The PDK used here is ASAP7 with modified .lib files: the timing, capacitance and power values were changed, while the .lef, .gds and wire RC files are unchanged. All results below are for the modified .lib, and differ from what the original PDK gives.

`config.mk`:
```
export PLATFORM = asap7
export DESIGN_NAME = uart_rx_port
export DESIGN_NICKNAME = d
export VERILOG_FILES = /design/src/rtl/uart_pkg.sv /design/src/rtl/rx_fifo.sv /design/src/rtl/uart_rx_port.sv
export SDC_FILE = /design/constraint.sdc
export NUM_CORES = 1
export LEC_CHECK = 0
export ABC_CLOCK_PERIOD_IN_PS = 603
export BUFFER_PORTS_ARGS = -buffer_cell BUFx2_ASAP7_75t_R
export CELL_PAD_IN_SITES_DETAIL_PLACEMENT = 0
export CELL_PAD_IN_SITES_GLOBAL_PLACEMENT = 2
export CORE_ASPECT_RATIO = 0.7
export CORE_MARGIN = 1
export CORE_UTILIZATION = 35
export CORNER = WC
export CTS_CLUSTER_SIZE = 10
export DETAILED_ROUTE_END_ITERATION = 6
export PLACE_DENSITY_LB_ADDON = 0.25
export SLEW_MARGIN = 20
export SYNTH_ARGS = -nofsm -noshare
export SYNTH_HDL_FRONTEND = slang
export SYNTH_SLANG_ARGS = --single-unit
export WC_NLDM_LIB_FILES = /design/modified/asap7sc7p5t_AO_RVT_SS_nldm_211120.lib /design/modified/asap7sc7p5t_INVBUF_RVT_SS_nldm_220122.lib /design/modified/asap7sc7p5t_OA_RVT_SS_nldm_211120.lib /design/modified/asap7sc7p5t_SIMPLE_RVT_SS_nldm_211120.lib /design/modified/asap7sc7p5t_SEQ_RVT_SS_nldm_220123.lib
```
`constraint.sdc`:
```
# times in ps, capacitances in fF
create_clock -name clk -period 603 [get_ports clk]
set_clock_uncertainty 10 [all_clocks]
set_input_delay 60.3 -clock clk [delete_from_list [all_inputs] [get_ports clk]]
set_output_delay 60.3 -clock clk [all_outputs]
set_load 2 [all_outputs]
```
`src/rtl/uart_pkg.sv`:
```
// Shared constants for the UART receive port: register offsets, STAT bit
// positions and the receive FSM state encoding.
package uart_pkg;

  localparam logic [31:0] OFF_DATA = 32'd0;
  localparam logic [31:0] OFF_STAT = 32'd4;

  localparam int STAT_NE   = 0;
  localparam int STAT_OVR  = 1;
  localparam int STAT_FERR = 2;
  localparam int STAT_IE   = 3;

  typedef enum logic [1:0] {
    ST_IDLE  = 2'd0,
    ST_START = 2'd1,
    ST_DATA  = 2'd2,
    ST_STOP  = 2'd3
  } rx_state_e;

endpackage

```
`src/rtl/rx_fifo.sv`:
```
// Byte FIFO with wrap-around pointers; a push into a full FIFO only lands
// when a pop frees a slot in the same cycle, otherwise it is dropped.
module rx_fifo #(
  parameter int DEPTH = 4
) (
  input  logic       clk,
  input  logic       reset,
  input  logic       push,
  input  logic       pop,
  input  logic [7:0] din,
  output logic [7:0] dout,
  output logic       full,
  output logic       empty
);

  localparam int AW = (DEPTH > 1) ? $clog2(DEPTH) : 1;
  localparam int CW = $clog2(DEPTH + 1);

  logic [7:0]    r_mem [DEPTH];
  logic [AW-1:0] r_rptr;
  logic [AW-1:0] r_wptr;
  logic [CW-1:0] r_count;
  logic          w_push;
  logic          w_pop;

  assign full   = (r_count == CW'(DEPTH));
  assign empty  = (r_count == '0);
  assign dout   = r_mem[r_rptr];
  assign w_pop  = pop && !empty;
  assign w_push = push && (!full || w_pop);

  always_ff @(posedge clk) begin
    if (w_push) r_mem[r_wptr] <= din;
  end

  always_ff @(posedge clk) begin
    if (!reset) begin
      r_rptr  <= '0;
      r_wptr  <= '0;
      r_count <= '0;
    end else begin
      if (w_push) r_wptr <= r_wptr + 1'b1;
      if (w_pop)  r_rptr <= r_rptr + 1'b1;
      case ({w_push, w_pop})
        2'b10:   r_count <= r_count + 1'b1;
        2'b01:   r_count <= r_count - 1'b1;
        default: r_count <= r_count;
      endcase
    end
  end

endmodule

```
`src/rtl/uart_rx_port.sv`:
```
// Memory-mapped UART receiver: synchronized rx, mid-bit sampling FSM, byte
// FIFO, DATA/STAT registers and a registered receive interrupt.
module uart_rx_port
  import uart_pkg::*;
#(
  parameter int          DIV   = 2604,
  parameter int          DEPTH = 4,
  parameter logic [31:0] BASE  = 32'h40000018
) (
  input  logic        clk,
  input  logic        reset,
  input  logic        rx,
  input  logic        rd,
  input  logic        wr,
  input  logic [31:0] addr,
  input  logic [31:0] wdata,
  output logic [31:0] rdata,
  output logic        irq
);

  localparam int CW = $clog2(DIV + 1);
  localparam logic [CW-1:0] HALF = CW'(DIV / 2);
  localparam logic [CW-1:0] FULL = CW'(DIV);

  rx_state_e     r_state, w_state_nxt;
  logic [CW-1:0] r_cnt, w_cnt_nxt;
  logic [2:0]    r_bit, w_bit_nxt;
  logic [7:0]    r_shift, w_shift_nxt;
  logic          r_sync1, r_sync2, r_rx_prev, r_armed;
  logic [1:0]    r_vld;
  logic          r_ie, r_ferr, r_ovr;
  logic          w_rx, w_fall, w_expire, w_push, w_ferr_set, w_ovr_set;
  logic          w_hit_data, w_hit_stat, w_wr_stat, w_pop;
  logic          w_full, w_empty;
  logic [7:0]    w_dout;
  logic          w_unused;

  assign w_unused = ^{wdata[31:4], wdata[0]};
  assign w_rx     = r_sync2;
  assign w_expire = (r_cnt == CW'(1));
  // Start detection waits until a genuine high has been seen after reset, so
  // the reset-forced synchronizer ones never fake an idle line.
  assign w_fall   = r_armed && r_rx_prev && !w_rx;

  always_ff @(posedge clk) begin
    if (!reset) begin
      r_sync1   <= 1'b1;
      r_sync2   <= 1'b1;
      r_rx_prev <= 1'b1;
      r_vld     <= 2'b00;
      r_armed   <= 1'b0;
    end else begin
      r_sync1   <= rx;
      r_sync2   <= r_sync1;
      r_rx_prev <= w_rx;
      r_vld     <= {r_vld[0], 1'b1};
      if (r_vld[1] && w_rx) r_armed <= 1'b1;
    end
  end

  always_ff @(posedge clk) begin
    if (!reset) begin
      r_state <= ST_IDLE;
      r_cnt   <= '0;
      r_bit   <= '0;
      r_shift <= '0;
    end else begin
      r_state <= w_state_nxt;
      r_cnt   <= w_cnt_nxt;
      r_bit   <= w_bit_nxt;
      r_shift <= w_shift_nxt;
    end
  end

  always_comb begin
    w_state_nxt = r_state;
    w_cnt_nxt   = (r_cnt != '0) ? r_cnt - 1'b1 : r_cnt;
    w_bit_nxt   = r_bit;
    w_shift_nxt = r_shift;
    w_push      = 1'b0;
    w_ferr_set  = 1'b0;
    case (r_state)
      ST_IDLE: begin
        if (w_fall) begin
          w_state_nxt = ST_START;
          w_cnt_nxt   = HALF;
        end
      end
      ST_START: begin
        if (w_expire) begin
          if (!w_rx) begin
            w_state_nxt = ST_DATA;
            w_cnt_nxt   = FULL;
            w_bit_nxt   = '0;
          end else begin
            w_state_nxt = ST_IDLE;
          end
        end
      end
      ST_DATA: begin
        if (w_expire) begin
          w_shift_nxt = {w_rx, r_shift[7:1]};
          w_cnt_nxt   = FULL;
          w_bit_nxt   = r_bit + 1'b1;
          if (r_bit == 3'd7) w_state_nxt = ST_STOP;
        end
      end
      ST_STOP: begin
        if (w_expire) begin
          w_state_nxt = ST_IDLE;
          w_push      = w_rx;
          w_ferr_set  = !w_rx;
        end
      end
      default: w_state_nxt = ST_IDLE;
    endcase
  end

  rx_fifo #(.DEPTH(DEPTH)) u_fifo (
    .clk   (clk),
    .reset (reset),
    .push  (w_push),
    .pop   (w_pop),
    .din   (r_shift),
    .dout  (w_dout),
    .full  (w_full),
    .empty (w_empty)
  );

  assign w_hit_data = rd && (addr == BASE + OFF_DATA);
  assign w_hit_stat = rd && (addr == BASE + OFF_STAT);
  assign w_wr_stat  = wr && (addr == BASE + OFF_STAT);
  assign w_pop      = w_hit_data && !w_empty;
  assign w_ovr_set  = w_push && w_full && !w_pop;

  always_comb begin
    rdata = 32'd0;
    if (w_hit_data && !w_empty) begin
      rdata = {24'd0, w_dout};
    end else if (w_hit_stat) begin
      rdata[STAT_IE]   = r_ie;
      rdata[STAT_FERR] = r_ferr;
      rdata[STAT_OVR]  = r_ovr;
      rdata[STAT_NE]   = !w_empty;
    end
  end

  // A flag set in the same cycle as its write-1-clear wins.
  always_ff @(posedge clk) begin
    if (!reset) begin
      r_ie   <= 1'b0;
      r_ferr <= 1'b0;
      r_ovr  <= 1'b0;
      irq    <= 1'b0;
    end else begin
      if (w_wr_stat) r_ie <= wdata[STAT_IE];
      if (w_ferr_set)                        r_ferr <= 1'b1;
      else if (w_wr_stat && wdata[STAT_FERR]) r_ferr <= 1'b0;
      if (w_ovr_set)                         r_ovr <= 1'b1;
      else if (w_wr_stat && wdata[STAT_OVR])  r_ovr <= 1'b0;
      irq <= r_ie && !w_empty;
    end
  end

endmodule

```
`asap7_excerpts/config.mk`:
```
# Some lines of asap7/config.mk
# A value set with ?= is a default, which the design's own settings replace.
export DONT_USE_CELLS          = *x1p*_ASAP7* *xp*_ASAP7*
export DONT_USE_CELLS          += SDF* ICG*
export PLACE_DENSITY ?= 0.60
export MIN_ROUTING_LAYER       ?= M2
export MIN_CLK_ROUTING_LAYER   ?= M4
export MAX_ROUTING_LAYER       ?= M7
```
`asap7_excerpts/tech.lef`:
```
# Some lines of asap7/lef/asap7_tech_1x_201209.lef
LAYER M2
  TYPE ROUTING ;
  DIRECTION HORIZONTAL ;
  WIDTH 0.018 ;
  PITCH 0.045 0.036 ;
END M2
LAYER M3
  TYPE ROUTING ;
  DIRECTION VERTICAL ;
  PITCH 0.036 ;
  WIDTH 0.018 ;
END M3
LAYER M4
  TYPE ROUTING ;
  DIRECTION HORIZONTAL ;
  PITCH 0.048 ;
  WIDTH 0.024 ;
END M4
LAYER M5
  TYPE ROUTING ;
  DIRECTION VERTICAL ;
  PITCH 0.048 ;
  WIDTH 0.024 ;
END M5
LAYER M6
  TYPE ROUTING ;
  DIRECTION HORIZONTAL ;
  PITCH 0.064 ;
  WIDTH 0.032 ;
END M6
LAYER M7
  TYPE ROUTING ;
  DIRECTION VERTICAL ;
  PITCH 0.064 ;
  WIDTH 0.032 ;
  TYPE ROUTING ;
  DIRECTION VERTICAL ;
END M7
# Some lines of asap7/lef/asap7sc7p5t_28_R_1x_220121a.lef
SITE asap7sc7p5t
  CLASS CORE ;
  SIZE 0.054 BY 0.270 ;
END asap7sc7p5t
```
`asap7_excerpts/setRC.tcl`:
```
# Some lines of asap7/setRC.tcl
# Resistance in kohm and capacitance in fF, per um of wire. Final timing uses extracted values instead.
set_layer_rc -layer M2 -resistance 4.62311E-02 -capacitance 1.84542E-01
set_layer_rc -layer M3 -resistance 3.63251E-02 -capacitance 1.53955E-01
set_layer_rc -layer M4 -resistance 2.03083E-02 -capacitance 1.89434E-01
set_layer_rc -layer M5 -resistance 1.93005E-02 -capacitance 1.71593E-01
set_layer_rc -layer M6 -resistance 1.18619E-02 -capacitance 1.76146E-01
set_layer_rc -layer M7 -resistance 1.25311E-02 -capacitance 1.47030E-01
set_wire_rc -signal -resistance 3.23151E-02 -capacitance 1.73323E-01
set_wire_rc -clock -resistance 5.13971E-02 -capacitance 1.44549E-01
```
`asap7_excerpts/modified/cells.lib`:
```
/* modified .lib (not the original values) */
/* Excerpt of the modified library that the flow read. It holds, for a selection of cell families,
   the type with the most instances after synthesis of the first run. Some cells of the worst setup
   path after layout of the first run are included. Delay tables are given for some arcs of that
   path, cut to the rows and columns near its slews and loads. Where several tables fit an arc's
   edges, the slowest sets its delay; tables that set no delay on this path are left out. Further
   tables are examples, with their first few index points only. Units and nominal conditions, the
   same in each file, are given once. Everything else is left out. */
/* /design/modified/asap7sc7p5t_AO_RVT_SS_nldm_211120.lib (modified) */
library (asap7sc7p5t_AO_RVT_SS_nldm_211120) {
  delay_model : table_lookup;
  capacitive_load_unit (1,ff);
  leakage_power_unit : "1pW";
  time_unit : "1ps";
  voltage_unit : "1V";
  nom_voltage : 0.63;
  lu_table_template (delay_template_7x7_x1) {
    variable_1 : input_net_transition;
    variable_2 : total_output_net_capacitance;
  }
  cell (AOI21x1_ASAP7_75t_R) {
    area : 0.11664;
    leakage_power () {
      value : 1718.33;
    }
    pin (Y) {
      direction : output;
      function : "(!A1 * !B) + (!A2 * !B)";
      timing () {
        related_pin : "A1";
        timing_sense : negative_unate;
        timing_type : combinational;
        cell_rise (delay_template_7x7_x1) {
          index_1 ("5, 10");
          index_2 ("0.36, 0.72, 1.44");
          values ( \
            "13.0081, 15.6629, 20.7747", \
            "14.2921, 16.9663, 22.152" \
          );
        }
      }
    }
    pin (A1) {
      direction : input;
      capacitance : 1.16328;
      rise_capacitance : 1.15352;
      fall_capacitance : 1.16328;
    }
    pin (A2) {
      direction : input;
      capacitance : 1.00045;
      rise_capacitance : 1.00045;
      fall_capacitance : 0.997906;
    }
    pin (B) {
      direction : input;
      capacitance : 1.20498;
      rise_capacitance : 1.20498;
      fall_capacitance : 1.20259;
    }
  }
}
/* /design/modified/asap7sc7p5t_INVBUF_RVT_SS_nldm_220122.lib (modified) */
library (asap7sc7p5t_INVBUF_RVT_SS_nldm_211120) {
  lu_table_template (delay_template_7x7_x1) {
    variable_1 : input_net_transition;
    variable_2 : total_output_net_capacitance;
  }
  power_lut_template (power_template_7x7_x1) {
    variable_1 : input_transition_time;
    variable_2 : total_output_net_capacitance;
  }
  cell (BUFx2_ASAP7_75t_R) {
    area : 0.0729;
    leakage_power () {
      value : 2244.22;
    }
    pin (Y) {
      direction : output;
      function : "A";
      timing () {
        related_pin : "A";
        timing_sense : positive_unate;
        timing_type : combinational;
        cell_rise (delay_template_7x7_x1) {
          index_1 ("20, 40, 80");
          index_2 ("1.44, 2.88");
          values ( \
            "25.4124, 29.8948", \
            "31.1967, 35.6965", \
            "39.8595, 44.486" \
          );
        }
        cell_fall (delay_template_7x7_x1) {
          index_1 ("5, 10");
          index_2 ("1.44, 2.88, 5.76");
          values ( \
            "23.5367, 27.4867, 34.2014", \
            "24.9409, 28.8782, 35.6024" \
          );
        }
      }
      internal_power () {
        related_pin : "A";
        rise_power (power_template_7x7_x1) {
          index_1 ("5, 10, 20");
          index_2 ("1.44, 2.88");
          values ( \
            "0.134195, 0.140308", \
            "0.13234, 0.138248", \
            "0.128258, 0.133264" \
          );
        }
      }
    }
    pin (A) {
      direction : input;
      capacitance : 0.48624;
      rise_capacitance : 0.48624;
      fall_capacitance : 0.48612;
    }
  }
  cell (INVx1_ASAP7_75t_R) {
    area : 0.04374;
    leakage_power () {
      value : 502.082;
    }
    pin (Y) {
      direction : output;
      function : "!A";
      timing () {
        related_pin : "A";
        timing_sense : negative_unate;
        timing_type : combinational;
        cell_rise (delay_template_7x7_x1) {
          index_1 ("5, 10");
          index_2 ("0.72, 1.44, 2.88");
          values ( \
            "12.122, 17.8404, 29.132", \
            "14.2807, 20.0386, 31.3431" \
          );
        }
      }
    }
    pin (A) {
      direction : input;
      capacitance : 0.64243;
      rise_capacitance : 0.64243;
      fall_capacitance : 0.641704;
    }
  }
}
/* /design/modified/asap7sc7p5t_OA_RVT_SS_nldm_211120.lib (modified) */
library (asap7sc7p5t_OA_RVT_SS_nldm_211120) {
  lu_table_template (delay_template_7x7_x1) {
    variable_1 : input_net_transition;
    variable_2 : total_output_net_capacitance;
  }
  power_lut_template (power_template_7x7_x1) {
    variable_1 : input_transition_time;
    variable_2 : total_output_net_capacitance;
  }
  cell (OA21x2_ASAP7_75t_R) {
    area : 0.10206;
    leakage_power () {
      value : 1771.93;
    }
    pin (Y) {
      direction : output;
      function : "(A1 * B) + (A2 * B)";
      internal_power () {
        related_pin : "B";
        when : "(!A1 * A2)";
        rise_power (power_template_7x7_x1) {
          index_1 ("5, 10, 20");
          index_2 ("1.44, 2.88, 5.76");
          values ( \
            "0.0853455, 0.0890946, 0.0925877", \
            "0.0841514, 0.0877684, 0.0913217", \
            "0.0821345, 0.08541, 0.0889582" \
          );
        }
      }
    }
    pin (A1) {
      direction : input;
      capacitance : 0.543785;
      rise_capacitance : 0.538831;
      fall_capacitance : 0.543785;
    }
    pin (A2) {
      direction : input;
      capacitance : 0.575499;
      rise_capacitance : 0.575499;
      fall_capacitance : 0.574674;
    }
    pin (B) {
      direction : input;
      capacitance : 0.563504;
      rise_capacitance : 0.563504;
      fall_capacitance : 0.55708;
    }
  }
  cell (OAI22x1_ASAP7_75t_R) {
    area : 0.1458;
    pin (Y) {
      direction : output;
      function : "(!A1 * !A2) + (!B1 * !B2)";
      timing () {
        related_pin : "A2";
        timing_sense : negative_unate;
        timing_type : combinational;
        when : "(!A1 * B1 * !B2)";
        cell_rise (delay_template_7x7_x1) {
          index_1 ("80, 160, 320");
          index_2 ("0.72, 1.44");
          values ( \
            "39.229, 48.5921", \
            "50.5888, 62.4553", \
            "65.3183, 80.7818" \
          );
        }
      }
    }
    pin (A1) {
      direction : input;
      capacitance : 1.04556;
      rise_capacitance : 1.03721;
      fall_capacitance : 1.04556;
    }
    pin (A2) {
      direction : input;
      capacitance : 1.19228;
      rise_capacitance : 1.19228;
      fall_capacitance : 1.19015;
    }
    pin (B1) {
      direction : input;
      capacitance : 0.954184;
      rise_capacitance : 0.954184;
      fall_capacitance : 0.951526;
    }
    pin (B2) {
      direction : input;
      capacitance : 1.10078;
      rise_capacitance : 1.10078;
      fall_capacitance : 1.08908;
    }
  }
}
/* /design/modified/asap7sc7p5t_SIMPLE_RVT_SS_nldm_211120.lib (modified) */
library (asap7sc7p5t_SIMPLE_RVT_SS_nldm_211120) {
  lu_table_template (delay_template_7x7_x1) {
    variable_1 : input_net_transition;
    variable_2 : total_output_net_capacitance;
  }
  cell (AND3x1_ASAP7_75t_R) {
    area : 0.08748;
    leakage_power () {
      value : 1115.77;
    }
    pin (Y) {
      direction : output;
      function : "(A * B * C)";
      timing () {
        related_pin : "A";
        timing_sense : positive_unate;
        timing_type : combinational;
        cell_rise (delay_template_7x7_x1) {
          index_1 ("5, 10");
          index_2 ("0.72, 1.44");
          values ( \
            "37.2174, 43.9878", \
            "38.6223, 45.3528" \
          );
        }
      }
    }
    pin (A) {
      direction : input;
      capacitance : 0.532208;
      rise_capacitance : 0.530635;
      fall_capacitance : 0.532208;
    }
    pin (B) {
      direction : input;
      capacitance : 0.495799;
      rise_capacitance : 0.495799;
      fall_capacitance : 0.486924;
    }
    pin (C) {
      direction : input;
      capacitance : 0.495033;
      rise_capacitance : 0.495033;
      fall_capacitance : 0.484443;
    }
  }
  cell (NAND2x1_ASAP7_75t_R) {
    area : 0.08748;
    leakage_power () {
      value : 1111.69;
    }
    pin (Y) {
      direction : output;
      function : "(!A) + (!B)";
      timing () {
        related_pin : "A";
        timing_sense : negative_unate;
        timing_type : combinational;
        cell_rise (delay_template_7x7_x1) {
          index_1 ("5, 10, 20");
          index_2 ("0.72, 1.44");
          values ( \
            "11.775, 15.5087", \
            "13.0684, 16.8342", \
            "15.8513, 19.5942" \
          );
        }
      }
    }
    pin (A) {
      direction : input;
      capacitance : 1.00814;
      rise_capacitance : 1.00814;
      fall_capacitance : 0.972738;
    }
    pin (B) {
      direction : input;
      capacitance : 1.00764;
      rise_capacitance : 1.00754;
      fall_capacitance : 1.00764;
    }
  }
  cell (NOR2x1_ASAP7_75t_R) {
    area : 0.08748;
    leakage_power () {
      value : 1731.24;
    }
    pin (Y) {
      direction : output;
      function : "(!A * !B)";
      timing () {
        related_pin : "A";
        timing_sense : negative_unate;
        timing_type : combinational;
        cell_rise (delay_template_7x7_x1) {
          index_1 ("5, 10");
          index_2 ("0.72, 1.44");
          values ( \
            "13.6658, 18.2229", \
            "15.2653, 19.8562" \
          );
        }
      }
    }
    pin (A) {
      direction : input;
      capacitance : 0.723958;
      rise_capacitance : 0.703081;
      fall_capacitance : 0.723958;
    }
    pin (B) {
      direction : input;
      capacitance : 0.735854;
      rise_capacitance : 0.735854;
      fall_capacitance : 0.734527;
    }
  }
  cell (OR3x1_ASAP7_75t_R) {
    area : 0.08748;
    leakage_power () {
      value : 973.409;
    }
    pin (Y) {
      direction : output;
      function : "(A) + (B) + (C)";
      timing () {
        related_pin : "C";
        timing_sense : positive_unate;
        timing_type : combinational;
        cell_fall (delay_template_7x7_x1) {
          index_1 ("40, 80");
          index_2 ("5.76, 11.52");
          values ( \
            "85.5919, 116.2", \
            "92.5303, 123.232" \
          );
        }
      }
    }
    pin (A) {
      direction : input;
      capacitance : 0.620572;
      rise_capacitance : 0.620572;
      fall_capacitance : 0.619736;
    }
    pin (B) {
      direction : input;
      capacitance : 0.57732;
      rise_capacitance : 0.569869;
      fall_capacitance : 0.57732;
    }
    pin (C) {
      direction : input;
      capacitance : 0.577909;
      rise_capacitance : 0.567814;
      fall_capacitance : 0.577909;
    }
  }
  cell (OR4x1_ASAP7_75t_R) {
    area : 0.10206;
    pin (Y) {
      direction : output;
      function : "(A) + (B) + (C) + (D)";
      timing () {
        related_pin : "C";
        timing_sense : positive_unate;
        timing_type : combinational;
        cell_fall (delay_template_7x7_x1) {
          index_1 ("20, 40");
          index_2 ("2.88, 5.76");
          values ( \
            "80.3635, 98.2549", \
            "84.0702, 101.945" \
          );
        }
      }
      timing () {
        related_pin : "D";
        timing_sense : positive_unate;
        timing_type : combinational;
        cell_fall (delay_template_7x7_x1) {
          index_1 ("10, 20, 40");
          index_2 ("0.72, 1.44");
          values ( \
            "61.9638, 68.7152", \
            "63.8844, 70.6445", \
            "67.2942, 74.0623" \
          );
        }
      }
    }
    pin (A) {
      direction : input;
      capacitance : 0.626006;
      rise_capacitance : 0.626006;
      fall_capacitance : 0.622822;
    }
    pin (B) {
      direction : input;
      capacitance : 0.576164;
      rise_capacitance : 0.568934;
      fall_capacitance : 0.576164;
    }
    pin (C) {
      direction : input;
      capacitance : 0.571614;
      rise_capacitance : 0.56268;
      fall_capacitance : 0.571614;
    }
    pin (D) {
      direction : input;
      capacitance : 0.593189;
      rise_capacitance : 0.582279;
      fall_capacitance : 0.593189;
    }
  }
  cell (OR5x1_ASAP7_75t_R) {
    area : 0.11664;
    pin (Y) {
      direction : output;
      function : "(A) + (B) + (C) + (D) + (E)";
      timing () {
        related_pin : "E";
        timing_sense : positive_unate;
        timing_type : combinational;
        cell_fall (delay_template_7x7_x1) {
          index_1 ("20, 40");
          index_2 ("0.72, 1.44");
          values ( \
            "78.8733, 86.4503", \
            "82.1725, 89.7455" \
          );
        }
      }
    }
    pin (A) {
      direction : input;
      capacitance : 0.545856;
      rise_capacitance : 0.545856;
      fall_capacitance : 0.543503;
    }
    pin (B) {
      direction : input;
      capacitance : 0.491255;
      rise_capacitance : 0.484208;
      fall_capacitance : 0.491255;
    }
    pin (C) {
      direction : input;
      capacitance : 0.489509;
      rise_capacitance : 0.480336;
      fall_capacitance : 0.489509;
    }
    pin (D) {
      direction : input;
      capacitance : 0.490956;
      rise_capacitance : 0.480151;
      fall_capacitance : 0.490956;
    }
    pin (E) {
      direction : input;
      capacitance : 0.532987;
      rise_capacitance : 0.521064;
      fall_capacitance : 0.532987;
    }
  }
  cell (TIELOx1_ASAP7_75t_R) {
    area : 0.04374;
    leakage_power () {
      value : 1.05467;
    }
    pin (L) {
      direction : output;
      function : "0";
    }
  }
  cell (XNOR2x2_ASAP7_75t_R) {
    area : 0.16038;
    leakage_power () {
      value : 2459.97;
    }
    pin (Y) {
      direction : output;
      function : "(A * B) + (!A * !B)";
      timing () {
        related_pin : "A";
        timing_sense : positive_unate;
        timing_type : combinational;
        when : "B";
        cell_rise (delay_template_7x7_x1) {
          index_1 ("5, 10, 20");
          index_2 ("1.44, 2.88, 5.76");
          values ( \
            "47.0498, 55.7329, 70.7357", \
            "49.0024, 57.6885, 72.6928", \
            "52.8508, 61.521, 76.53" \
          );
        }
      }
    }
    pin (A) {
      direction : input;
      capacitance : 0.775884;
      rise_capacitance : 0.775184;
      fall_capacitance : 0.775884;
    }
    pin (B) {
      direction : input;
      capacitance : 0.73856;
      rise_capacitance : 0.73856;
      fall_capacitance : 0.665337;
    }
  }
}
/* /design/modified/asap7sc7p5t_SEQ_RVT_SS_nldm_220123.lib (modified) */
library (asap7sc7p5t_SEQ_RVT_SS_nldm_220123) {
  lu_table_template (delay_template_7x7) {
    variable_1 : input_net_transition;
    variable_2 : total_output_net_capacitance;
  }
  power_lut_template (passive_power_template_7x1) {
    variable_1 : input_transition_time;
  }
  cell (DFFHQNx1_ASAP7_75t_R) {
    area : 0.2916;
    leakage_power () {
      value : 2927.86;
    }
    pin (QN) {
      direction : output;
      function : "IQN";
      timing () {
        related_pin : "CLK";
        timing_sense : non_unate;
        timing_type : rising_edge;
        cell_rise (delay_template_7x7) {
          index_1 ("5, 10, 20");
          index_2 ("0.72, 1.44, 2.88");
          values ( \
            "51.6701, 57.401, 66.7851", \
            "53.0254, 58.7524, 68.1409", \
            "55.7855, 61.5088, 70.8938" \
          );
        }
      }
    }
    pin (CLK) {
      direction : input;
      capacitance : 0.379642;
      rise_capacitance : 0.379582;
      fall_capacitance : 0.379642;
      internal_power () {
        when : "(!D * !QN)";
        fall_power (passive_power_template_7x1) {
          index_1 ("5, 10");
          values ( \
            "0.338476, 0.336899" \
          );
        }
      }
    }
    pin (D) {
      direction : input;
      capacitance : 0.446017;
      rise_capacitance : 0.446017;
      fall_capacitance : 0.440858;
    }
    ff (IQN,IQNN) {
      clocked_on : "CLK";
      next_state : "!D";
    }
  }
}
```
# results with the modified .lib
The excerpt's cells in the synthesized netlist of the first run
{ "synth_cells_by_type": {"columns": ["lib_cell", "n", "total_area_um2"], "rows": [
  ["DFFHQNx1", 76, 22.162],
  ["OA21x2", 60, 6.124],
  ["INVx1", 52, 2.274],
  ["BUFx2", 49, 3.572],
  ["NAND2x1", 29, 2.537],
  ["OR3x1", 26, 2.274],
  ["AOI21x1", 25, 2.916],
  ["NOR2x1", 18, 1.575],
  ["AND3x1", 17, 1.487],
  ["OR4x1", 9, 0.919],
  ["XNOR2x2", 6, 0.962],
  ["OAI22x1", 5, 0.729],
  ["OR5x1", 3, 0.350],
  ["TIELOx1", 1, 0.044],
  ["other types (13)", 93, 10.002],
  ["all cells", 469, 57.926]
]} }

Worst setup path after layout of the first run, arc by arc
Extracted parasitics: loads include the wires, and delays are computed at the effective capacitance, not at the whole load.
{ "layout_path_start": {"path_kind": "input-to-output", "input_arrival_ps": 60.3} }
{ "layout_arcs": {"columns": ["lib_cell", "arc", "edges", "input_wire_delay_ps", "input_transition_ps", "output_load_fF", "cell_delay_ps", "t_out_ps"], "rows": [
  ["BUFx2", "A->Y", "fall->fall", 0.0, 0.2, 1.48, 22.3, 82.6],
  ["OR4x1", "D->Y", "fall->fall", 0.1, 12.8, 0.84, 63.6, 146.3],
  ["OR5x1", "E->Y", "fall->fall", 0.1, 24.9, 0.70, 79.5, 225.9],
  ["OR4x1", "C->Y", "fall->fall", 0.1, 27.2, 3.34, 84.3, 310.2],
  ["OR3x1", "C->Y", "fall->fall", 0.6, 53.6, 6.29, 90.0, 400.8],
  ["OAI22x1", "A2->Y", "fall->rise", 1.4, 82.1, 1.10, 44.5, 446.7],
  ["BUFx2", "A->Y", "rise->rise", 0.2, 58.8, 2.10, 37.3, 484.2]
]} }
{ "layout_capture": {"arrival_time_ps": 484.4, "required_ps": 532.7, "slack_ps": 48.3} }

# results with the modified .lib
==> reports/metrics.cfg, run 1 <==
[sta]
slew_violations = 0
achievable-frequency_mhz = 1803
maxSlewHeadroom_pct = 41.48
final-setup-viol-count = 0
fin_crit_sh_pct = 92.00
hold_viol_final = 0
tightestPinTransition_ps = 187.3
timing.hold.ws_ps = 13.87
rsz0062_at_grt = no
finalWorstSetupSlack_ps = 48.25
finalCriticalPeriod_ps = 554.7
setup_tns_ps = 0

[layout]
multi_input_area_um2 = 29.87
fin_nets = 581
fin_area_um2 = 63.60
final_common_cell = DFFHQNx1
fin_cells = 594
syn2layout_area_growth_pct = 9.792
fill_cells = 822
drive_gt1_share_pct = 36.82
final-seq-area_um2 = 22.16
n_antenna_cell = 0
layout_common_cells = DFFHQNx1, OA21x2, INVx1

[clock_tree]
cts_root_buf = BUFx4
clockBufferDepth = 2
cts_resized = 0
ctsHoldBuffers = 0
cts_tree = built
cts_sinks = 76
cts.clk_slew.worst_paths_ps = 26
h-tree-depth = 3
postCtsSetupBuffers = 0
clock_latency_ps = 77
cts_made_buffers = 9

[power_and_ir_drop]
switching_power_w = 0.00007166
switching_share_pct = 31.49
p_clk_share_pct = 30.6
intPower_w = 0.0001551
p_leak_nw = 768.2
combPwrFrac_pct = 24.4
peakVddDrop_v = 0.001208
p_per_area_nw_per_um2 = 3578
seqPwrFrac_pct = 45.0

[synthesis]
synthCells = 469
syn_avg_cell_area_um2 = 0.1235
async_reset_ff_share_pct = 0
synth_cell_types = 27
yosys_warnings = 1
synth-main-ff-cell = DFFHQNx1
synth_area_leaders = DFFHQNx1, OA21x2, BUFx2, OA211x2, AOI21x1
seq_area_frac_synth_pct = 38.26
ys_seq_elements = 76
synth_area_um2 = 57.93
synth_top_cell_by_area = DFFHQNx1
synth_top_cell_area_share_pct = 38.26

[global_route]
overflow = 0
grt_pass1_vias = 3915
grtUsageTotal_pct = 7.181
grt_pass1_wl_um = 2004
grt_start_max_net_pins = 40

[job]
maxCapViolCount = 0

[floorplanning]
fp.dieH_um = 12.76
core.rowCount = 39
fp.dieArea_um2 = 221.8
start_util_pct = 35.87
core_um2 = 161.5
die_x_um = 17.38
io_pins = 102

[place]
place_congestion = 0.5258
dp_hpwl_um = 912.9
dp.cells = 579
dpl_worst_slack_ps = 43.37
place_area_um2 = 62.01
port_buffers = 48

[drt]
wl_m4_um = 117
drt-total-wl_um = 1265
route.detailed.drc = 0
vias_per_cell = 6.960
postRouteAntennaNets = 0
dr.pass1.iters = 3
wl_m3_um = 529
drtIter0Drc = 105
num_vias = 4134
m2Wirelength_um = 593
wl_per_cell_um = 2.130

[worst_setup_path]
cp_max_fo = 5
critical_path_class = input pin to primary output
worst_setup_path_start_kind = input pin
crit_path_end_kind = primary output
critPathRequiredTime_ps = 533
arrival_ps = 484

[outcome]
status = completed

[worst_hold_path]
hold_class = input pin to flip-flop

## layout make-up
class                           count  share of cell area (%)
Clock buffer                       12                   2.201
Clock inverter                      3                  0.2980
Inverter                           52                   3.576
Multi-Input combinational cell    291                   46.97
Sequential cell                    76                   34.85
Tap cell                           78                   3.576
Tie cell                           24                   1.651
Timing Repair Buffer               58                   6.878
## path summary, 6_finish.rpt
kind	slack, ps	from	to	cells after the start
hold reg to reg	41	r_sync1	r_sync2	1
hold / removal	14	rx	r_sync1	2
setup reg to reg	80	r_cnt[1]	u_fifo.r_mem[0][3]	6
setup / recovery	48	addr[15]	rdata[3]	7
## logic make-up after synthesis
family	share of synthesized area, %
simple gates	24.64
compound gates	24.99
buf+inv	10.09
flops	38.26
xor+xnor	1.938
other cells	0.07551
## sequential cells by signal (all words and copies together) (netlist names), named ones only
register and flops:
u_fifo.r_mem 32, r_cnt 12, r_shift 8, r_bit 3
u_fifo.r_count 3, r_state 2, r_vld 2, u_fifo.r_rptr 2
u_fifo.r_wptr 2, irq 1, r_armed 1, r_ferr 1
r_ie 1, r_ovr 1, r_rx_prev 1, r_sync1 1
r_sync2 1
## Yosys cell counts (2+ instances only)
cell	n
DFFHQNx1	76
BUFx2	49
OA21x2	60
OA211x2	26
AND3x1	17
OR3x1	26
AND4x1	15
OR4x1	9
INVx1	52
NAND3x1	2
AOI21x1	25
XNOR2x2	6
AO21x1	12
NAND2x1	29
OAI22x1	5
NOR2x1	18
OR2x2	7
AND2x2	16
OR5x1	3
AND5x1	4
NOR3x1	5
OAI21x1	2
## layer usage
metal / vias to the layer above / global-route usage, % / share of wire [%]
M1: 1655 / - / -
M2: 2240 / 18.29 / 47
M3: 206 / 12.26 / 42
M4: 33 / 3.448 / 9.2
M5: 0 / 1.407 / 1.9
M6: 0 / 0 / 0
M7: - / 0 / 0
## power groups by stage
stage / Sequential (W) / Clock (W) / Combinational, W
floorplan: 0.000104 / 0 / 0.0000491
global placement: 0.000105 / 0 / 0.0000543
detailed placement: 0.000105 / 0 / 0.0000549
CTS: 0.000102 / 0.0000710 / 0.0000551
global route: 0.000103 / 0.0000746 / 0.0000587
finish: 0.000102 / 0.0000697 / 0.0000556
## stage by stage
| stage | util [%] | power [W] |
|---|---|---|
| 4_1_cts | 39.38 | 0.0002284 |
| 3_3_place_gp | 38.40 | 0.0001598 |
| 3_5_place_dp | 38.40 | 0.0001602 |
| 5_1_grt | 39.38 | 0.0002362 |
| 6_report | 39.38 | 0.0002276 |
| 2_1_floorplan | - | 0.0001530 |
## critical path, stage by stage
cell and delay [ps]:
BUFx2 22, OR4x1 64, OR5x1 80, OR4x1 84
OR3x1 90, OAI22x1 45, BUFx2 37
Power figures use the tool's default switching activity.
==> run 2: changes to the inputs <==
--- a/config.mk
+++ b/config.mk
@@ -11,7 +11,7 @@
 export CELL_PAD_IN_SITES_GLOBAL_PLACEMENT = 2
 export CORE_ASPECT_RATIO = 0.7
 export CORE_MARGIN = 1
-export CORE_UTILIZATION = 35
+export CORE_UTILIZATION = 30
 export CORNER = WC
 export CTS_CLUSTER_SIZE = 10
 export DETAILED_ROUTE_END_ITERATION = 6
# results with the modified .lib
==> run 2 against run 1 <==
Net effect:
- die area rose by 14%
- via count rose by 0.19%
- clock power decreased by 3.3%
- maximum frequency grew 2.4%
- sequential power about the same
- wire length is 2.9% higher
- global-route usage fell by 0.68 points
- critical endpoint unchanged
==> reports/metrics.cfg, run 2 (same netlist as run 1, synthesis figures left out) <==
[outcome]
status = completed

[clock_tree]
cts.clk_slew.worst_paths_ps = 29
clockBufferDepth = 2
clock_latency_ps = 78
h-tree-depth = 3
ctsHoldBuffers = 0
postCtsSetupBuffers = 0
cts_resized = 0
cts_tree = built
cts_sinks = 76
cts_made_buffers = 9
cts_root_buf = BUFx4

[layout]
drive_gt1_share_pct = 37.07
layout_common_cells = DFFHQNx1, OA21x2, INVx1
fill_cells = 949
multi_input_area_um2 = 29.87
reg.largest.list = u_fifo.r_mem: 32 flops, r_cnt: 12 flops, r_shift: 8 flops
largest_register_ffs = 32
fin_nets = 582
n_antenna_cell = 0
regMostFlops = u_fifo.r_mem
fin_area_um2 = 63.82
final_common_cell = DFFHQNx1
syn2layout_area_growth_pct = 10.17
final-seq-area_um2 = 22.16

[sta]
tightestPinTransition_ps = 188.3
achievable-frequency_mhz = 1846
slew_violations = 0
finalCriticalPeriod_ps = 541.7
timing.hold.ws_ps = 10.59
rsz0062_at_grt = no
setup_tns_ps = 0
fin_crit_sh_pct = 89.83
final-setup-viol-count = 0
hold_viol_final = 0
maxSlewHeadroom_pct = 41.15

[floorplanning]
start_util_pct = 30.81
core.rowCount = 42
die_x_um = 18.61
fp.dieArea_um2 = 253.6
fp.dieH_um = 13.63
core_um2 = 188.0
io_pins = 102

[worst_setup_path]
max_stage_delay_ps = 88
worst_setup_path_start_kind = input pin
critical_path_class = input pin to primary output
slowest_stage = OR3x1
cp_max_fo = 4
crit_path_end_kind = primary output
critical_path.cell_chain = BUFx2 > OR4x1 > OR5x1 > OR4x1 > OR3x1 > OAI22x1 > BUFx2
critPathRequiredTime_ps = 533
arrival_ps = 471

[worst_hold_path]
hold_class = input pin to flip-flop

[drt]
drtIter0Drc = 63
wl_per_cell_um = 2.163
route.detailed.drc = 0
drt-total-wl_um = 1302
dr.pass1.iters = 4
vias_per_cell = 6.880
num_vias = 4142
postRouteAntennaNets = 0

[job]
maxCapViolCount = 0

[place]
port_buffers = 48
place_congestion = 0.5451
dp_hpwl_um = 932.2
place_area_um2 = 62.27

[power_and_ir_drop]
p_leak_nw = 766.7
peakVddDrop_v = 0.001108
p_per_area_nw_per_um2 = 3527

[global_route]
grt_pass1_vias = 3878
overflow = 0
grt_pass1_wl_um = 2017
grtUsageTotal_pct = 6.496
grt_start_max_net_pins = 40

## run 2: routing by layer
layer | wire, µm | part of all wire [%] | vias to the layer above | GRT usage (%)
M7 | 0 | 0 | - | 0
M4 | 122 | 9.4 | 34 | 3.406
M3 | 526 | 40 | 196 | 10.91
M1 | - | - | 1658 | -
M2 | 628 | 48 | 2254 | 16.23
M6 | 0 | 0 | 0 | 0
M5 | 24 | 1.8 | 0 | 1.410
## run 2: layout make-up
cell class,count,share of cell area [%]
multi-input cells,291,46.81
flip-flops and latches,76,34.73
repair buffers,59,6.991
well taps,84,3.838
inverters,52,3.564
clock buffers,10,1.714
tie cells,24,1.645
clock inverters,6,0.7082
## run 2: final timing paths
check             cells after the start            endpoint      from  slack [ps]
setup reg to reg                      6  u_fifo.r_mem[0][3]  r_cnt[1]          77
hold / removal                        2             r_sync1        rx          11
setup / recovery                      7            rdata[3]  addr[15]          61
hold reg to reg                       1             r_sync2   r_sync1          37
## run 2: worst max-delay path: cells and delay by family
family | cells | cell delay, ps
and+or+nand+nor | 4 | 302
buffers and inverters | 2 | 61
AOI/OAI and AO/OA | 1 | 47
## run 2: metrics by stage
stage | setup slack, ps | power [W] | cells | utilization (%)
after floorplan | 129.9 | 0.0001530 | 492 | -
after global placement | 61.00 | 0.0001599 | 586 | 33.12
after detailed placement | 60.30 | 0.0001604 | 586 | 33.12
after CTS | 59.69 | 0.0002263 | 602 | 33.95
after global routing | 43.75 | 0.0002335 | 602 | 33.95
final | 61.30 | 0.0002251 | 602 | 33.95
## run 2: power by group
group / total [W] / switching (W) / internal [W]
Combinational: 0.0000555 / 0.0000282 / 0.0000267
Clock: 0.0000674 / 0.0000404 / 0.0000270
Sequential: 0.000102 / 0.00000691 / 0.0000951
==> run 3: changes to the inputs <==
--- a/config.mk
+++ b/config.mk
@@ -5,7 +5,7 @@
 export SDC_FILE = /design/constraint.sdc
 export NUM_CORES = 1
 export LEC_CHECK = 0
-export ABC_CLOCK_PERIOD_IN_PS = 603
+export ABC_CLOCK_PERIOD_IN_PS = 590
 export BUFFER_PORTS_ARGS = -buffer_cell BUFx2_ASAP7_75t_R
 export CELL_PAD_IN_SITES_DETAIL_PLACEMENT = 0
 export CELL_PAD_IN_SITES_GLOBAL_PLACEMENT = 2
==> constraint.sdc (replaced) <==
# times in ps, capacitances in fF
create_clock -name clk -period 590 [get_ports clk]
set_clock_uncertainty 10 [all_clocks]
set_input_delay 59 -clock clk [delete_from_list [all_inputs] [get_ports clk]]
set_output_delay 59 -clock clk [all_outputs]
set_load 2 [all_outputs]
# results with the modified .lib
==> run 3 against run 2 <==
Net effect:
- cell area down 0.16%
- clock power increased by 1%
- critical path depth down 1
- sequential cell count did not move
- register-to-register slack worse by 14 ps
- sequential power hardly changed
- combinational power up 2%
- utilization shrank 0.054 points
- via count shrank 0.19%
- wire length decreased by 0.15%
- hold slack improved by 1.8 ps
- first-iteration DRC count decreased by 33%
- largest power group unchanged
==> reports/metrics.cfg, run 3 (same netlist as run 1, synthesis figures left out) <==
[sta]
fin_crit_sh_pct = 93.05
hold_viol_final = 0
finalCriticalPeriod_ps = 549.0
achievable-frequency_mhz = 1821
maxSlewHeadroom_pct = 40.73
setup_tns_ps = 0
final-setup-viol-count = 0
finalWorstSetupSlack_ps = 41.00
slew_violations = 0
rsz0062_at_grt = no
tightestPinTransition_ps = 189.7

[drt]
dr.pass1.iters = 4
wl_per_cell_um = 2.163
vias_per_cell = 6.879
num_vias = 4134
postRouteAntennaNets = 0
route.detailed.drc = 0
drtIter0Drc = 42
drt-total-wl_um = 1300

[place]
port_buffers = 48
dp_hpwl_um = 921.3
place_congestion = 0.5379
dpl_worst_slack_ps = 46.21
place_area_um2 = 62.18

[layout]
n_antenna_cell = 0
syn2layout_area_growth_pct = 9.993
final_common_cell = DFFHQNx1
fin_nets = 581
regMostFlops = u_fifo.r_mem
reg.largest.list = u_fifo.r_mem: 32 flops, r_cnt: 12 flops, r_shift: 8 flops
fin_area_um2 = 63.71
multi_input_area_um2 = 29.87
final-seq-area_um2 = 22.16
largest_register_ffs = 32
layout_common_cells = DFFHQNx1, OA21x2, INVx1
fill_cells = 917
drive_gt1_share_pct = 36.94
utilization_pct = 33.89

[clock_tree]
cts_resized = 0
cts_tree = built
cts_made_buffers = 9
postCtsSetupBuffers = 0
cts_root_buf = BUFx4
clockBufferDepth = 2
h-tree-depth = 3
ctsHoldBuffers = 0
cts.clk_slew.worst_paths_ps = 26
cts_sinks = 76
clock_latency_ps = 77

[floorplanning]
io_pins = 102
fp.dieH_um = 13.63
core.rowCount = 42
fp.dieArea_um2 = 253.6
start_util_pct = 30.81
die_x_um = 18.61
core_um2 = 188.0

[power_and_ir_drop]
p_per_area_nw_per_um2 = 3600
p_leak_nw = 763.4
peakVddDrop_v = 0.001125

[worst_setup_path]
critical_path_class = flip-flop to primary output
arrival_ps = 480
critPathLaunch = u_fifo.r_count[0]
worstReg2RegStart = r_cnt[1]
worst_setup_path_start_kind = flip-flop
crit_path_end_kind = primary output
cp_max_fo = 7
critPathRequiredTime_ps = 521

[global_route]
grt_start_max_net_pins = 40
grtUsageTotal_pct = 6.518
overflow = 0
grt_pass1_wl_um = 2022
grt_pass1_vias = 3868

[outcome]
status = completed

[worst_hold_path]
hold_start = rx
hold_class = input pin to flip-flop

[job]
maxCapViolCount = 0

run 3: changes by cell type in the layout (fill, tap and decap cells not counted):
cell / before / now
INVx4: 3 / 1
INVx2: 2 / 3
BUFx10: 0 / 1
BUFx3: 11 / 10
BUFx2: 48 / 49
BUFx8: 1 / 0
run 3: routing by layer:
metal | vias to the layer above | track usage [%] | routed length (µm)
M1 | 1656 | - | -
M2 | 2247 | 15.86 | 601
M3 | 206 | 11.15 | 536
M4 | 25 | 3.591 | 135
M5 | 0 | 1.443 | 27
M6 | 0 | 0 | 0
M7 | - | 0 | 0
run 3: cell type report:
type	count	share of cell area, %
multi-input cells	291	46.89
flip-flops and latches	76	34.78
repair buffers	58	6.865
well taps	84	3.844
inverters	52	3.570
clock buffers	11	1.876
tie cells	24	1.648
clock inverters	5	0.5263
run 3: per-stage QoR:
step / std cells / hold WS (ps) / power [W]
floorplan: 492 / 36.98 / 0.0001563
global placement: 585 / 40.98 / 0.0001635
detailed placement: 585 / 40.50 / 0.0001635
CTS: 601 / 9.332 / 0.0002308
global route: 601 / 5.759 / 0.0002378
finish: 601 / 12.42 / 0.0002294
run 3: worst max-delay path: stages, from the launching register on:
cell,delay [ps]
DFFHQNx1,85
AND2x2,60
NAND2x1,20
AND3x1,83
AND2x2,77
OA21x2,52
BUFx2,28
run 3: power breakdown:
| group | total (W) | switching (W) | internal [W] | leakage, nW |
|---|---|---|---|---|
| registers | 0.000104 | 0.00000707 | 0.0000972 | 199 |
| logic | 0.0000566 | 0.0000288 | 0.0000273 | 537 |
| clock network | 0.0000683 | 0.0000390 | 0.0000293 | 27.1 |
run 3: path summary, 6_finish.rpt:
check	end	slack (ps)	cells past startpoint
worst max-delay path	rdata[7]	41	6
worst min-delay path	r_sync1	12	2
worst max register to register	u_fifo.r_mem[0][3]	63	6
worst min register to register	r_sync2	35	1
